**src/rtl/stage_threshold_eval.sv**
```systemverilog
// Cascade stage-threshold evaluator: walks the threshold ROM per window,
// accumulates saturating signed votes and reports detect or reject stage.
module stage_threshold_eval #(
  parameter int W_DATA   = 11,
  parameter int W_ADDR   = 5,
  parameter int N_STAGES = 25,
  parameter int W_VOTE   = 14,
  parameter int W_SUM    = 18
) (
  input  logic              clk,
  input  logic              rst,
  input  logic              start,
  output logic              busy,
  output logic              rom_ena,
  output logic [W_ADDR-1:0] rom_addra,
  input  logic [W_DATA-1:0] rom_doa,
  input  logic              vote_valid,
  output logic              vote_ready,
  input  logic [W_VOTE-1:0] vote_data,
  input  logic              vote_last,
  output logic              result_valid,
  output logic              result_detect,
  output logic [W_ADDR-1:0] result_stage
);

  typedef enum logic [2:0] {
    S_IDLE,
    S_FETCH,
    S_LOAD,
    S_ACCUM,
    S_DECIDE
  } state_t;

  localparam logic [W_ADDR-1:0] LAST_STAGE = W_ADDR'(N_STAGES - 1);

  state_t                   state_q, state_d;
  logic [W_ADDR-1:0]        stage_q, stage_d;
  logic signed [W_SUM-1:0]  acc_q, acc_d;
  logic signed [W_SUM-1:0]  thr_q, thr_d;
  logic                     res_valid_q, res_valid_d;
  logic                     res_detect_q, res_detect_d;
  logic [W_ADDR-1:0]        res_stage_q, res_stage_d;

  logic signed [W_SUM:0]    vote_sum;
  logic signed [W_SUM-1:0]  acc_sat;
  logic                     pass;

  // One extra bit of headroom is enough: both operands fit in W_SUM bits.
  always_comb begin
    vote_sum = {acc_q[W_SUM-1], acc_q}
             + {{(W_SUM + 1 - W_VOTE){vote_data[W_VOTE-1]}}, vote_data};
    if (vote_sum[W_SUM] != vote_sum[W_SUM-1]) begin
      acc_sat = {vote_sum[W_SUM], {(W_SUM - 1){~vote_sum[W_SUM]}}};
    end else begin
      acc_sat = vote_sum[W_SUM-1:0];
    end
    pass = (acc_q >= thr_q);
  end

  // Next-state and datapath update for the stage walk.
  always_comb begin
    state_d      = state_q;
    stage_d      = stage_q;
    acc_d        = acc_q;
    thr_d        = thr_q;
    res_valid_d  = 1'b0;
    res_detect_d = res_detect_q;
    res_stage_d  = res_stage_q;
    unique case (state_q)
      S_IDLE: begin
        if (start) begin
          state_d = S_FETCH;
          stage_d = '0;
        end
      end
      S_FETCH: begin
        state_d = S_LOAD;
      end
      S_LOAD: begin
        thr_d   = {{(W_SUM - W_DATA){rom_doa[W_DATA-1]}}, rom_doa};
        acc_d   = '0;
        state_d = S_ACCUM;
      end
      S_ACCUM: begin
        if (vote_valid) begin
          acc_d = acc_sat;
          if (vote_last) begin
            state_d = S_DECIDE;
          end
        end
      end
      S_DECIDE: begin
        if (!pass || stage_q == LAST_STAGE) begin
          res_valid_d  = 1'b1;
          res_detect_d = pass;
          res_stage_d  = stage_q;
          state_d      = S_IDLE;
        end else begin
          stage_d = stage_q + W_ADDR'(1);
          state_d = S_FETCH;
        end
      end
      default: begin
        state_d = S_IDLE;
      end
    endcase
  end

  // State and result registers with synchronous reset.
  always_ff @(posedge clk) begin
    if (rst) begin
      state_q      <= S_IDLE;
      stage_q      <= '0;
      acc_q        <= '0;
      thr_q        <= '0;
      res_valid_q  <= 1'b0;
      res_detect_q <= 1'b0;
      res_stage_q  <= '0;
    end else begin
      state_q      <= state_d;
      stage_q      <= stage_d;
      acc_q        <= acc_d;
      thr_q        <= thr_d;
      res_valid_q  <= res_valid_d;
      res_detect_q <= res_detect_d;
      res_stage_q  <= res_stage_d;
    end
  end

  assign busy          = (state_q != S_IDLE);
  assign rom_ena       = (state_q == S_FETCH);
  assign rom_addra     = stage_q;
  assign vote_ready    = (state_q == S_ACCUM);
  assign result_valid  = res_valid_q;
  assign result_detect = res_detect_q;
  assign result_stage  = res_stage_q;

endmodule

```
**config.mk**
```make
export PLATFORM = asap7
export DESIGN_NAME = stage_threshold_eval
export DESIGN_NICKNAME = d
export VERILOG_FILES = /design/src/rtl/stage_threshold_eval.sv
export SDC_FILE = /design/constraint.sdc
export NUM_CORES = 1
export LEC_CHECK = 0
export ABC_CLOCK_PERIOD_IN_PS = 1140
export BUFFER_PORTS_ARGS = -buffer_cell BUFx3_ASAP7_75t_R
export CORE_MARGIN = 1
export CORE_UTILIZATION = 55
export CORNER = TC
export CTS_BUF_LIST = BUFx8_ASAP7_75t_R
export DETAILED_ROUTE_END_ITERATION = 16
export PLACE_DENSITY = 0.77
export SKIP_CTS_REPAIR_TIMING = 1
export SYNTH_ARGS = -nofsm -noshare
export SYNTH_HDL_FRONTEND = slang
export SYNTH_SLANG_ARGS = --single-unit
```
**constraint.sdc**
```tcl
# times in ps, capacitances in fF
create_clock -name clk -period 1140 [get_ports clk]
set_input_delay 0 -clock clk [delete_from_list [all_inputs] [get_ports clk]]
set_output_delay 0 -clock clk [all_outputs]
set_load 5 [all_outputs]
```
Word-level counts from Yosys, hierarchy flattened
Index checks and enable logic that the tools add are counted.
- $add $sub $neg: 2
- $lt $le $gt $ge: 1
- equal/unequal tests: 10
- mux-type cells: 12
- bitwise gates (word level): 2
- reduce and logical (&&, ||, !) cells: 11
- operator list (kind ; count):
    18-bit 2-to-1 mux ; 2
    18-bit one-hot mux with 2 select lines ; 1
    18-bit by 14-bit adder with 19-bit output ; 1
    18-bit by 11-bit >= comparator with 1-bit output ; 1
    3-bit one-hot mux with 5 select lines ; 1
    5-bit 2-to-1 mux ; 2
    5-bit one-hot mux with 2 select lines ; 1
    3-bit 2-to-1 mux ; 3
    3-bit by 2-bit equality test with 1-bit output, second input constant ; 2
    2-bit != test, second input constant ; 3
    3-bit AND reduction ; 2
    5-bit by 1-bit adder with 5-bit output, second input constant ; 1
    5-bit equality test, second input constant ; 1
    2-bit AND reduction ; 2
    2-bit nonzero test ; 2
    3-bit by 1-bit equality test with 1-bit output, second input constant ; 1
    3-bit equality test, second input constant ; 1
    3-bit logical NOT ; 1
    3-bit nonzero test ; 1
    1-bit 2-to-1 mux ; 2
    2-bit by 1-bit != test with 1-bit output, second input constant ; 1
    1-bit inverter ; 2
    2-bit OR reduction ; 1
    1-bit logical NOT ; 1
    other kinds (2) ; 2
- bits in registers: 44
- input bits: 30
- output and inout bits: 15
- logic and storage cells: 45

Depth between registers and ports, before layout
Gate-level depths: netlist of run 1.
- word-level depth: 5
- mapped depth: 13
- mapped depth without buffers: 11

Least setup slack after synthesis of run 1
Ideal clock, no wire load.
- path kind: reg2reg
- start: register acc_q[0]
- end: register acc_q[16]
- setup time: 21.5 ps
- arrival time: 393.2 ps
- required time: 1118.5 ps
- setup slack: 725.3 ps
- cell stages (with the launch flop): 13
- buffers on the path: 1
- clock period less this slack: 414.7 ps
- cell sequence: DFFHQNx1 INVx1 AND2x2 FAx1 MAJx2 OA21x2 OA31x2 OA21x2 OA22x2 OR4x2 BUFx6f OA21x2 AOI21x1
- cells in the longest elaborated chain, start to end: 5
- elaborated cells on any way between the ends: 6
- those cells by class: 1 x add/sub; 1 x eq/ne; 3 x mux; 1 x bitwise
- ends and longest elaborated chain (what ; line ; source):
    from (decl) ; 38 ; logic signed [W_SUM-1:0] acc_q, acc_d;
    from (signal assigned) ; 114 ; acc_q <= '0;
    from (signal assigned) ; 122 ; acc_q <= acc_d;
    18-bit by 14-bit adder with 19-bit output * ; 51 ; + {{(W_SUM + 1 - W_VOTE){vote_data[W_VOTE-1]}}, vote_data};
    1-bit != test or 1-bit inverter (tied branches) ; 52, 53 ;
    18-bit 2-to-1 mux * ; 52 ; if (vote_sum[W_SUM] != vote_sum[W_SUM-1]) begin
    18-bit 2-to-1 mux * ; 85 ; if (vote_valid) begin
    18-bit one-hot mux with 2 select lines * ; 69 ; unique case (state_q)
Every way passes the cells marked *; elsewhere a longest branch is shown, timed or not. The select of a mux whose other input is x is not followed.
A chain may end at the register's enable or synchronous reset.

Worst setup path in the final report of run 1
- start: register acc_q[0]
- end: register acc_q[5]
The elaborated chain is that of the path after synthesis.

==> impl_metrics.prom, run 1 <==
# TYPE chip_impl_metric gauge
chip_impl_info{name="run_status",value="complete, no violations"} 1
chip_impl_metric{name="placement_rows",unit=""} 36
chip_impl_info{name="startpoint_type",value="flop"} 1
chip_impl_metric{name="stdcell_area",unit="um^2"} 61.1
chip_impl_metric{name="synth_cell_type_count",unit=""} 44
chip_impl_metric{name="totalPowerFinal",unit="mW"} 0.140
chip_impl_info{name="timing.setup.critical_path_class",value="reg -> reg"} 1
chip_impl_metric{name="number_of_drc_violations_after_detailed_routing_iteration_0",unit=""} 83
chip_impl_metric{name="route.detailed.drc",unit=""} 0
chip_impl_metric{name="globalplace.congestion",unit=""} 0.588
chip_impl_metric{name="ant_nets",unit=""} 0
chip_impl_metric{name="insertedDiodeCount",unit=""} 0
chip_impl_metric{name="drtPass1Iterations",unit=""} 4
chip_impl_metric{name="numCtsBuffers",unit=""} 5
chip_impl_metric{name="share_of_flip_flops_with_an_asynchronous_set_or_reset",unit="%"} 0
chip_impl_metric{name="clock_network_latency_to_the_later_pin_of_the_worst_skew_pair",unit="ps"} 49
chip_impl_info{name="class_of_the_most_critical_hold_timing_path",value="in -> reg"} 1
chip_impl_metric{name="fp.dieArea",unit="um^2"} 142
chip_impl_metric{name="maxClockFrequency",unit="GHz"} 2.30
chip_impl_metric{name="cts_max_path_buffers",unit=""} 2
chip_impl_metric{name="p_leak",unit="nW"} 56.7
chip_impl_metric{name="die_h",unit="um"} 11.9
chip_impl_metric{name="cap_violations",unit=""} 0
chip_impl_metric{name="layout.cells.non_filler",unit=""} 569
chip_impl_info{name="synth-main-ff-cell",value="DFFHQNx1_ASAP7_75t_R"} 1
chip_impl_metric{name="fin_nets",unit=""} 528
chip_impl_metric{name="placed_cells",unit=""} 535
chip_impl_metric{name="worst_pin_slew",unit="ps"} 184
chip_impl_metric{name="finalWorstPathRequiredPeriod",unit="ps"} 435
chip_impl_metric{name="ir_worst_vdd",unit="mV"} 1.09
chip_impl_metric{name="postPlaceCellArea",unit="um^2"} 58.1
chip_impl_metric{name="maxSlewHeadroom",unit="%"} 42.4
chip_impl_metric{name="syn_to_final_growth",unit="%"} 12.5
chip_impl_metric{name="postSynthNetCount",unit=""} 474
chip_impl_metric{name="viasPerCell",unit=""} 7.29
chip_impl_metric{name="clock_sinks",unit=""} 44
chip_impl_metric{name="final_max_slew_viols",unit=""} 0
chip_impl_metric{name="synthesized_area",unit="um^2"} 54.3
chip_impl_metric{name="synth_top_cell_area_share",unit="%"} 23.6
chip_impl_metric{name="fp.dieW",unit="um"} 11.9
chip_impl_metric{name="fin_skew",unit="ps"} 2.86
chip_impl_metric{name="ys_seq_elements",unit=""} 44
chip_impl_metric{name="yosys_warnings",unit=""} 1
chip_impl_metric{name="first_global_vias",unit=""} 3845
chip_impl_metric{name="hpwlAfterDp",unit="um"} 814
chip_impl_metric{name="port_buffers",unit=""} 44
chip_impl_metric{name="worstPathMaxFanout",unit=""} 13
chip_impl_info{name="netlist_top_cells_area",value="DFFHQNx1_ASAP7_75t_R, XNOR2x2_ASAP7_75t_R, OA211x2_ASAP7_75t_R, NAND2x1_ASAP7_75t_R, AO21x1_ASAP7_75t_R"} 1
chip_impl_info{name="clock-root-buffer",value="BUFx8_ASAP7_75t_R"} 1
chip_impl_metric{name="initial_utilization",unit="%"} 56.5
chip_impl_metric{name="maximum_number_of_pins_on_one_net_before_global_route_repair",unit=""} 29
chip_impl_info{name="leading_cell_type_in_the_layout_fill_and_taps_excluded",value="INVx1_ASAP7_75t_R"} 1
chip_impl_metric{name="cts_htree_levels",unit=""} 2
chip_impl_metric{name="routed_wl",unit="mm"} 1.08
chip_impl_info{name="crit_path_end_kind",value="flop"} 1
chip_impl_metric{name="grt_pass1_wl",unit="mm"} 1.74
chip_impl_info{name="final_cell_mix",value="INVx1_ASAP7_75t_R, DFFHQNx1_ASAP7_75t_R, BUFx3_ASAP7_75t_R"} 1
chip_impl_metric{name="grt_overflow_total",unit=""} 0
chip_impl_metric{name="power_per_cell_area",unit="nW/um^2"} 2300
chip_impl_metric{name="fin_tns_setup",unit="ps"} 0
chip_impl_metric{name="design.portCount",unit=""} 45
chip_impl_info{name="grt_setup_unrepaired",value="false"} 1
chip_impl_metric{name="final_layout_size_suffix_gt1_share",unit="%"} 43.3
chip_impl_metric{name="design.core.area",unit="um^2"} 96.1
chip_impl_metric{name="detailroute.via_count",unit=""} 4150
chip_impl_metric{name="grt_overall_usage",unit="%"} 9.35
chip_impl_metric{name="hold_viol_final",unit=""} 0
chip_impl_metric{name="clk_transition_reported_paths",unit="ps"} 17
chip_impl_metric{name="setup-violations-final",unit=""} 0
chip_impl_info{name="cts_tree",value="done"} 1
chip_impl_metric{name="synth_area_per_cell",unit="um^2"} 0.123
chip_impl_metric{name="routed_wire_length_per_instance",unit="um"} 1.91
chip_impl_metric{name="critical_path_data_required_time",unit="ps"} 1177
chip_impl_metric{name="finalCritPeriodShare",unit="%"} 38.2
chip_impl_info{name="synth.largest_area_cell",value="DFFHQNx1_ASAP7_75t_R"} 1
chip_impl_metric{name="synth_instances",unit=""} 443
chip_impl_metric{name="cp.arrival",unit="ps"} 472
chip_impl_metric{name="synth.yosys.seq_area_share",unit="%"} 23.6
chip_impl_metric{name="regToRegSetupSlack",unit="ps"} 705
[report_power, final]
part	leakage, nW	total, mW	internal [mW]	switching (mW)
clock network	1.27	0.0305	0.0154	0.0151
logic	45.7	0.0544	0.0267	0.0277
registers	9.71	0.0555	0.0511	0.00446
total	56.7	0.140	0.0931	0.0472
[registers in the layout, summed over array words and instances, names as in the netlist]
name           count
acc_q             18
result_detect      1
result_stage       5
result_valid       1
rom_addra          5
state_q            3
thr_q             11
[final cells by class]
cell class | instances | area, um^2
Clock buffer | 5 | 0.875
Clock inverter | 2 | 0.102
Timing Repair Buffer | 71 | 5.82
Sequential cell | 44 | 12.8
Fill cell | 529 | 35.0
Multi-Input combinational cell | 327 | 37.2
Inverter | 48 | 2.17
Tap cell | 72 | 2.10
[worst paths after layout]
path / from / endpoint / depth (start not counted)
min: rom_doa[10] / thr_q[10] / 3
min reg2reg: result_detect / result_detect / 1
max reg2reg: acc_q[0] / acc_q[5] / 11
max: acc_q[0] / acc_q[5] / 11
[logic make-up after synthesis]
| kind of cell | share of synthesized area (%) |
|---|---|
| DFF | 23.6 |
| AOI/OAI and AO/OA | 32.0 |
| buffers and inverters | 7.92 |
| adders and majority gates | 2.09 |
| and+or+nand+nor | 24.9 |
| xor gates and xnor gates | 9.45 |
[metal layers]
metal / wire length [um] / track usage (%) / vias to the layer above
M7: 0 / 0 / -
M6: 0 / 0 / 0
M5: 29 / 1.64 / 0
M4: 82 / 2.42 / 30
M3: 568 / 20.2 / 209
M2: 403 / 20.8 / 2232
M1: - / - / 1679
[stage by stage]
step	setup slack [ps]	hold WS [ps]	utilization (%)
4_1_cts	707	-30.8	61.5
3_5_place_dp	704	21.2	60.5
2_1_floorplan	725	2.05	-
6_report	705	0.324	63.6
3_3_place_gp	709	20.9	60.5
5_1_grt	692	0.182	63.6
[cell usage after synthesis (4+ instances only)]
master                 n
OA21x2_ASAP7_75t_R    23
NOR2x1_ASAP7_75t_R     9
DFFHQNx1_ASAP7_75t_R  44
AOI211x1_ASAP7_75t_R   8
XNOR2x2_ASAP7_75t_R   28
AND2x2_ASAP7_75t_R    23
AND4x1_ASAP7_75t_R     7
NAND3x1_ASAP7_75t_R    7
AND5x1_ASAP7_75t_R     4
OAI21x1_ASAP7_75t_R   13
AO21x1_ASAP7_75t_R    30
OR2x2_ASAP7_75t_R      8
NAND2x1_ASAP7_75t_R   38
AO22x1_ASAP7_75t_R     6
INVx1_ASAP7_75t_R     44
AOI21x1_ASAP7_75t_R   16
MAJx2_ASAP7_75t_R      6
OA211x2_ASAP7_75t_R   29
OR3x1_ASAP7_75t_R     21
BUFx2_ASAP7_75t_R     16
OR4x1_ASAP7_75t_R      4
XOR2x2_ASAP7_75t_R     4
AND3x1_ASAP7_75t_R    14
[worst max-delay path, stage by stage (launching register included)]
cell and delay, ps:
DFFHQNx1_ASAP7_75t_R 72, INVx1_ASAP7_75t_R 20, AND2x2_ASAP7_75t_R 24, FAx1_ASAP7_75t_R 25, MAJx2_ASAP7_75t_R 40, OA21x2_ASAP7_75t_R 31
OA31x2_ASAP7_75t_R 28, OA21x2_ASAP7_75t_R 28, OA22x2_ASAP7_75t_R 33, OR4x2_ASAP7_75t_R 69, OAI21x1_ASAP7_75t_R 18, OA31x2_ASAP7_75t_R 31
Note: power is estimated with default switching activity, not from simulation.
==> run 2: changes to the inputs <==
ABC_CLOCK_PERIOD_IN_PS = 360   (was 1140)
PLACE_DENSITY = 0.8   (was 0.77)
clock period = 360 ps   (was 1140 ps; I/O delays follow)
==> run 2 against run 1 <==
  * The flow now finishes with violations (setup timing)
  * First-iteration DRC count increased by 42%
  * Hold slack about the same
  * Maximum frequency increased by 12%
  * Die area unchanged
  * Clock power increased to 3.3 times the previous value
  * Via count increased by 11%
  * Cell count increased by 13%
  * Count of clock-buffer cells in the layout unchanged
  * Cell area increased by 11%
  * Critical path depth increased by 1
  * Global-route usage increased by 0.73 points
  * Combinational power increased to 3.9 times the previous value
  * Largest cell class unchanged
  * Largest power group is now combinational cells
  * Highest routed layer unchanged
==> impl_metrics.prom, run 2 (synthesis gave the netlist of run 1 again) <==
# TYPE chip_impl_metric gauge
chip_impl_metric{name="placement_rows",unit=""} 36
chip_impl_info{name="final_cell_mix",value="BUFx3_ASAP7_75t_R, INVx1_ASAP7_75t_R, DFFHQNx1_ASAP7_75t_R"} 1
chip_impl_metric{name="clock_network_latency_to_the_later_pin_of_the_worst_skew_pair",unit="ps"} 50
chip_impl_metric{name="m2_wire_length",unit="um"} 409
chip_impl_metric{name="cts_htree_levels",unit=""} 2
chip_impl_metric{name="cap_violations",unit=""} 0
chip_impl_metric{name="insertedDiodeCount",unit=""} 0
chip_impl_metric{name="final_max_slew_viols",unit=""} 0
chip_impl_metric{name="finalWorstPathRequiredPeriod",unit="ps"} 389
chip_impl_metric{name="power_per_cell_area",unit="nW/um^2"} 7110
chip_impl_metric{name="detailroute.via_count",unit=""} 4593
chip_impl_metric{name="first_global_vias",unit=""} 4231
chip_impl_metric{name="detailroute.wirelength.m4",unit="um"} 105
chip_impl_metric{name="maximum_number_of_pins_on_one_net_before_global_route_repair",unit=""} 29
chip_impl_metric{name="n_fill_cell",unit=""} 500
chip_impl_info{name="run_status",value="complete, but fails checks"} 1
chip_impl_metric{name="routed_wire_length_per_instance",unit="um"} 1.86
chip_impl_metric{name="m3RoutedLength",unit="um"} 644
chip_impl_info{name="worst_path_dominant_cell_family",value="compound AO/OA/AOI/OAI gates"} 1
chip_impl_metric{name="initial_utilization",unit="%"} 56.5
chip_impl_metric{name="fp.dieW",unit="um"} 11.9
chip_impl_metric{name="hpwlAfterDp",unit="um"} 882
chip_impl_metric{name="fin_skew",unit="ps"} 3.59
chip_impl_info{name="grt_setup_unrepaired",value="true"} 1
chip_impl_metric{name="ant_nets",unit=""} 0
chip_impl_metric{name="grt_overflow_total",unit=""} 0
chip_impl_metric{name="final_layout_size_suffix_gt1_share",unit="%"} 50.9
chip_impl_info{name="layout_top_registers",value="acc_q (18), thr_q (11)"} 1
chip_impl_metric{name="final.setup.worst_slack",unit="ps"} -28.8
chip_impl_info{name="timing.critical_path.cells",value="INVx1 -> AND2x2 -> FAx1 -> MAJx2 -> OA21x2 -> OA31x2 -> OA21x2 -> OA22x2 -> OR4x2 -> BUFx6f -> OAI21x1 -> OA31x2"} 1
chip_impl_metric{name="fin_nets",unit=""} 600
chip_impl_metric{name="numCtsBuffers",unit=""} 5
chip_impl_metric{name="cp_slowest_stage_delay",unit="ps"} 55
chip_impl_metric{name="hold_viol_final",unit=""} 0
chip_impl_metric{name="grt_pass1_wl",unit="mm"} 1.86
chip_impl_metric{name="drtPass1Iterations",unit=""} 5
chip_impl_metric{name="layout.cells.non_filler",unit=""} 642
chip_impl_metric{name="cts_max_path_buffers",unit=""} 2
chip_impl_metric{name="critical_path_data_required_time",unit="ps"} 397
chip_impl_metric{name="finalCritPeriodShare",unit="%"} 108
chip_impl_metric{name="syn_to_final_growth",unit="%"} 25.3
chip_impl_metric{name="worst_pin_slew",unit="ps"} 186
chip_impl_metric{name="maxSlewHeadroom",unit="%"} 41.8
chip_impl_metric{name="p_leak",unit="nW"} 71.3
chip_impl_info{name="class_of_the_most_critical_hold_timing_path",value="in -> reg"} 1
chip_impl_metric{name="maxClockFrequency",unit="GHz"} 2.57
chip_impl_info{name="timing.setup.critical_path_class",value="reg -> reg"} 1
chip_impl_metric{name="viasPerCell",unit=""} 7.15
chip_impl_metric{name="setup-violations-final",unit=""} 17
chip_impl_metric{name="regToRegSetupSlack",unit="ps"} -29
chip_impl_metric{name="port_buffers",unit=""} 44
chip_impl_metric{name="die_h",unit="um"} 11.9
chip_impl_info{name="leading_cell_type_in_the_layout_fill_and_taps_excluded",value="BUFx3_ASAP7_75t_R"} 1
chip_impl_metric{name="worstPathMaxFanout",unit=""} 7
chip_impl_metric{name="path_buf_inv",unit=""} 2
chip_impl_info{name="hold-path-endpoint",value="acc_q[0]"} 1
chip_impl_metric{name="placed_cells",unit=""} 594
chip_impl_metric{name="design.core.area",unit="um^2"} 96.1
chip_impl_metric{name="fp.dieArea",unit="um^2"} 142
chip_impl_info{name="rr_startpoint",value="acc_q[0]"} 1
chip_impl_metric{name="clk_transition_reported_paths",unit="ps"} 17
chip_impl_metric{name="route.detailed.drc",unit=""} 0
chip_impl_info{name="failed_checks",value="setup timing"} 1
chip_impl_metric{name="clock_sinks",unit=""} 44
chip_impl_metric{name="cp.arrival",unit="ps"} 425
chip_impl_metric{name="number_of_drc_violations_after_detailed_routing_iteration_0",unit=""} 118
chip_impl_info{name="critical_path.reg2reg.endpoint",value="acc_q[11]"} 1
chip_impl_metric{name="grt_overall_usage",unit="%"} 10.1
chip_impl_metric{name="largest_register_ffs",unit=""} 18
chip_impl_info{name="crit_path_end_kind",value="flop"} 1
chip_impl_metric{name="globalplace.congestion",unit=""} 0.570
chip_impl_info{name="clock-root-buffer",value="BUFx8_ASAP7_75t_R"} 1
chip_impl_info{name="cts_tree",value="done"} 1
chip_impl_metric{name="worst-r2r-cell-count",unit=""} 12
chip_impl_info{name="worst_path_max_delay_cell",value="DFFHQNx1_ASAP7_75t_R"} 1
chip_impl_info{name="startpoint_type",value="flop"} 1
chip_impl_metric{name="final_util",unit="%"} 70.8
chip_impl_metric{name="design.portCount",unit=""} 45
chip_impl_metric{name="min_path_cells",unit=""} 4
chip_impl_metric{name="routed_wl",unit="mm"} 1.19
chip_impl_metric{name="ir_worst_vdd",unit="mV"} 3.17
chip_impl_info{name="regMostFlops",value="acc_q"} 1
chip_impl_info{name="worstHoldStart",value="vote_data[0]"} 1
## run 2: cell count changes in the layout (fill, tap and decap cells not counted), sizes merged
cell / before / now
INV: 50 / 51
BUF: 76 / 148
## run 2: cell type report
class | count | area [um^2] | share of cell area [%]
Multi-Input combinational cell | 327 | 37.3 | 54.8
Clock buffer | 5 | 0.875 | 1.29
Tap cell | 72 | 2.10 | 3.09
Sequential cell | 44 | 12.8 | 18.9
Timing Repair Buffer | 143 | 12.6 | 18.5
Inverter | 48 | 2.17 | 3.19
Clock inverter | 3 | 0.175 | 0.257
## run 2: through the flow
step	setup slack (ps)	hold WS [ps]	instance area (um^2)	total power, mW	setup TNS, ps
floorplan	-54.6	2.05	54.5	0.327	-781
global placement	-38.3	21.7	63.6	0.367	-550
detailed placement	-42.8	22.3	63.6	0.369	-617
CTS	-40.4	-31.2	64.7	0.465	-588
global route	-37.0	1.44	68.0	0.497	-552
finish	-28.8	0.287	68.0	0.484	-395
## run 2: power by group
part | leakage [nW] | internal [mW] | switching, mW
sequential | 9.71 | 0.161 | 0.0108
combinational | 60.2 | 0.111 | 0.0998
clock | 1.35 | 0.0498 | 0.0506
## run 2: how the worst max path moves through the flow
| stage | start | to | slack (ps) | cells after the start |
|---|---|---|---|---|
| final | acc_q[0] | acc_q[11] | -29 | 12 |
| after global routing | acc_q[0] | acc_q[11] | -37 | 12 |
| after CTS | acc_q[0] | acc_q[16] | -40 | 11 |
| after detailed placement | acc_q[0] | acc_q[11] | -43 | 11 |
| after global placement | acc_q[0] | acc_q[11] | -38 | 11 |
| after floorplan | acc_q[0] | acc_q[16] | -55 | 12 |
## run 2: worst min-delay path, delay by kind of cell
| kind | cells | cell delay [ps] |
|---|---|---|
| buf+inv | 1 | 14 |
| simple gates | 1 | 17 |
| compound gates | 2 | 31 |
## run 2: metal layers
metal  GRT usage [%]  vias up  part of all wire [%]
M6                 0        0                     0
M7                 0        -                     0
M1                 -     1823                     -
M3              23.1      288                    54
M4              2.07       37                   8.8
M5              1.97        0                   2.8
M2              21.1     2445                    34
==> run 3: changes to the inputs <==
BUFFER_PORTS_ARGS = -buffer_cell BUFx2_ASAP7_75t_R   (was -buffer_cell BUFx3_ASAP7_75t_R)
==> run 3 against run 2 <==
  * The flow still finishes with violations (setup timing)
  * Critical path depth is 2 lower
  * Combinational power is 5% lower
  * Sequential share of layout area is 0.28 points higher
  * Setup slack better by 1.6 ps
  * Register-to-register slack better by 2 ps
  * Clock skew is 0.84 ps lower
  * Hold slack better by 0.084 ps
  * Critical path type unchanged
  * Critical endpoint is now acc_q[5]
  * Largest cell class unchanged
==> impl_metrics.prom, run 3 (synthesis gave the netlist of run 1 again) <==
# TYPE chip_impl_metric gauge
chip_impl_info{name="run_status",value="complete, but fails checks"} 1
chip_impl_info{name="failed_checks",value="setup timing"} 1
chip_impl_metric{name="pre_cts_ws",unit="ps"} -38.2
chip_impl_metric{name="cp.arrival",unit="ps"} 425
chip_impl_metric{name="port_buffers",unit=""} 44
chip_impl_metric{name="critical_path_data_required_time",unit="ps"} 398
chip_impl_metric{name="placement_rows",unit=""} 36
chip_impl_info{name="startpoint_type",value="flop"} 1
chip_impl_metric{name="fp.dieW",unit="um"} 11.9
chip_impl_metric{name="final_util",unit="%"} 69.8
chip_impl_metric{name="ant_nets",unit=""} 0
chip_impl_metric{name="postPlaceCellArea",unit="um^2"} 63.5
chip_impl_metric{name="detailroute.via_count",unit=""} 4599
chip_impl_metric{name="cts_htree_levels",unit=""} 2
chip_impl_info{name="layout_top_registers",value="acc_q (18), thr_q (11)"} 1
chip_impl_metric{name="final_max_slew_viols",unit=""} 0
chip_impl_info{name="class_of_the_most_critical_hold_timing_path",value="in -> reg"} 1
chip_impl_metric{name="clock_sinks",unit=""} 44
chip_impl_metric{name="insertedDiodeCount",unit=""} 0
chip_impl_info{name="cts_tree",value="done"} 1
chip_impl_metric{name="route.detailed.drc",unit=""} 0
chip_impl_metric{name="design.portCount",unit=""} 45
chip_impl_metric{name="fin_hold_ws",unit="ps"} 0.371
chip_impl_metric{name="m2_wire_length",unit="um"} 408
chip_impl_metric{name="m3RoutedLength",unit="um"} 691
chip_impl_metric{name="stdcell_area",unit="um^2"} 67.1
chip_impl_metric{name="clk_transition_reported_paths",unit="ps"} 17
chip_impl_metric{name="ir_worst_vdd",unit="mV"} 3.39
chip_impl_metric{name="finalWorstPathRequiredPeriod",unit="ps"} 387
chip_impl_metric{name="initial_utilization",unit="%"} 56.5
chip_impl_metric{name="fin_skew",unit="ps"} 2.75
chip_impl_metric{name="p_leak",unit="nW"} 68.9
chip_impl_info{name="regMostFlops",value="acc_q"} 1
chip_impl_info{name="leading_cell_type_in_the_layout_fill_and_taps_excluded",value="BUFx2_ASAP7_75t_R"} 1
chip_impl_metric{name="routed_wire_length_per_instance",unit="um"} 1.91
chip_impl_metric{name="n_fill_cell",unit=""} 510
chip_impl_info{name="final_cell_mix",value="BUFx2_ASAP7_75t_R, BUFx3_ASAP7_75t_R, INVx1_ASAP7_75t_R, DFFHQNx1_ASAP7_75t_R, NAND2x1_ASAP7_75t_R"} 1
chip_impl_metric{name="hpwlAfterDp",unit="um"} 927
chip_impl_metric{name="numCtsBuffers",unit=""} 5
chip_impl_info{name="rr_startpoint",value="acc_q[3]"} 1
chip_impl_metric{name="power_per_cell_area",unit="nW/um^2"} 7000
chip_impl_metric{name="maximum_number_of_pins_on_one_net_before_global_route_repair",unit=""} 23
chip_impl_metric{name="first_global_vias",unit=""} 4284
chip_impl_metric{name="routed_wl",unit="mm"} 1.22
chip_impl_metric{name="grt_pass1_wl",unit="mm"} 1.90
chip_impl_metric{name="die_h",unit="um"} 11.9
chip_impl_metric{name="globalplace.congestion",unit=""} 0.565
chip_impl_info{name="worstHoldStart",value="rom_doa[10]"} 1
chip_impl_metric{name="worst_pin_slew",unit="ps"} 185
chip_impl_metric{name="fin_nets",unit=""} 597
chip_impl_metric{name="cap_violations",unit=""} 0
chip_impl_metric{name="hold_viol_final",unit=""} 0
chip_impl_metric{name="number_of_drc_violations_after_detailed_routing_iteration_0",unit=""} 94
chip_impl_metric{name="clock_network_latency_to_the_later_pin_of_the_worst_skew_pair",unit="ps"} 49
chip_impl_info{name="timing.critical_path.from",value="acc_q[3]"} 1
chip_impl_metric{name="detailroute.wirelength.m4",unit="um"} 85
chip_impl_metric{name="grt_overall_usage",unit="%"} 10.3
chip_impl_metric{name="cts_max_path_buffers",unit=""} 2
chip_impl_metric{name="totalPowerFinal",unit="mW"} 0.469
chip_impl_metric{name="viasPerCell",unit=""} 7.22
chip_impl_info{name="timing.setup.critical_path_class",value="reg -> reg"} 1
chip_impl_metric{name="design.core.area",unit="um^2"} 96.1
chip_impl_metric{name="grt_overflow_total",unit=""} 0
chip_impl_metric{name="finalCritPeriodShare",unit="%"} 108
chip_impl_metric{name="syn_to_final_growth",unit="%"} 23.5
chip_impl_info{name="grt_setup_unrepaired",value="true"} 1
chip_impl_metric{name="maxSlewHeadroom",unit="%"} 42.3
chip_impl_metric{name="largest_register_ffs",unit=""} 18
chip_impl_metric{name="worstPathMaxFanout",unit=""} 5
chip_impl_info{name="crit_path_end_kind",value="flop"} 1
chip_impl_metric{name="drtPass1Iterations",unit=""} 3
chip_impl_metric{name="setup-violations-final",unit=""} 17
chip_impl_metric{name="final.setup.worst_slack",unit="ps"} -27.2
chip_impl_info{name="clock-root-buffer",value="BUFx8_ASAP7_75t_R"} 1
chip_impl_metric{name="fp.dieArea",unit="um^2"} 142
chip_impl_metric{name="final_layout_size_suffix_gt1_share",unit="%"} 51.2
chip_impl_metric{name="maxClockFrequency",unit="GHz"} 2.58
[run 3: final timing paths]
check,to,slack (ps),cells past startpoint
max reg2reg,acc_q[5],-27,10
min,thr_q[10],0.4,3
max,acc_q[5],-27,10
min reg2reg,result_detect,60,1
[run 3: per-layer routing]
layer | vias up | share of wire, % | track usage [%]
M3 | 238 | 57 | 24.6
M6 | 0 | 0 | 0
M1 | 1818 | - | -
M7 | - | 0 | 0
M2 | 2505 | 34 | 20.7
M4 | 38 | 7.0 | 2.07
M5 | 0 | 2.5 | 1.73
[run 3: cell type report]
| cell class | count | area [um^2] | area share, % |
|---|---|---|---|
| Timing Repair Buffer | 139 | 11.6 | 17.3 |
| Tap cell | 72 | 2.10 | 3.13 |
| Inverter | 48 | 2.17 | 3.24 |
| Sequential cell | 44 | 12.8 | 19.1 |
| Clock buffer | 5 | 0.875 | 1.30 |
| Clock inverter | 1 | 0.0729 | 0.109 |
| Multi-Input combinational cell | 328 | 37.4 | 55.8 |
[run 3: stage by stage]
stage,setup TNS [ps],instances
5_1_grt,-520,637
3_3_place_gp,-464,600
4_1_cts,-517,606
3_5_place_dp,-525,600
2_1_floorplan,-781,443
6_report,-349,637
[run 3: critical path, stage by stage, from the launching register on]
cell and delay, ps:
DFFHQNx1_ASAP7_75t_R 54, BUFx3_ASAP7_75t_R 24, XNOR2x2_ASAP7_75t_R 29, AO21x1_ASAP7_75t_R 22
AND5x1_ASAP7_75t_R 46, AO221x2_ASAP7_75t_R 42, AOI211x1_ASAP7_75t_R 36, BUFx3_ASAP7_75t_R 32
OAI21x1_ASAP7_75t_R 23, AND4x2_ASAP7_75t_R 40, OA31x2_ASAP7_75t_R 27
[run 3: power by group]
| part | internal [mW] | switching [mW] | leakage [nW] |
|---|---|---|---|
| clock | 0.0487 | 0.0484 | 1.27 |
| sequential | 0.162 | 0.0106 | 9.71 |
| combinational | 0.102 | 0.0978 | 57.9 |
| total | 0.312 | 0.157 | 68.9 |
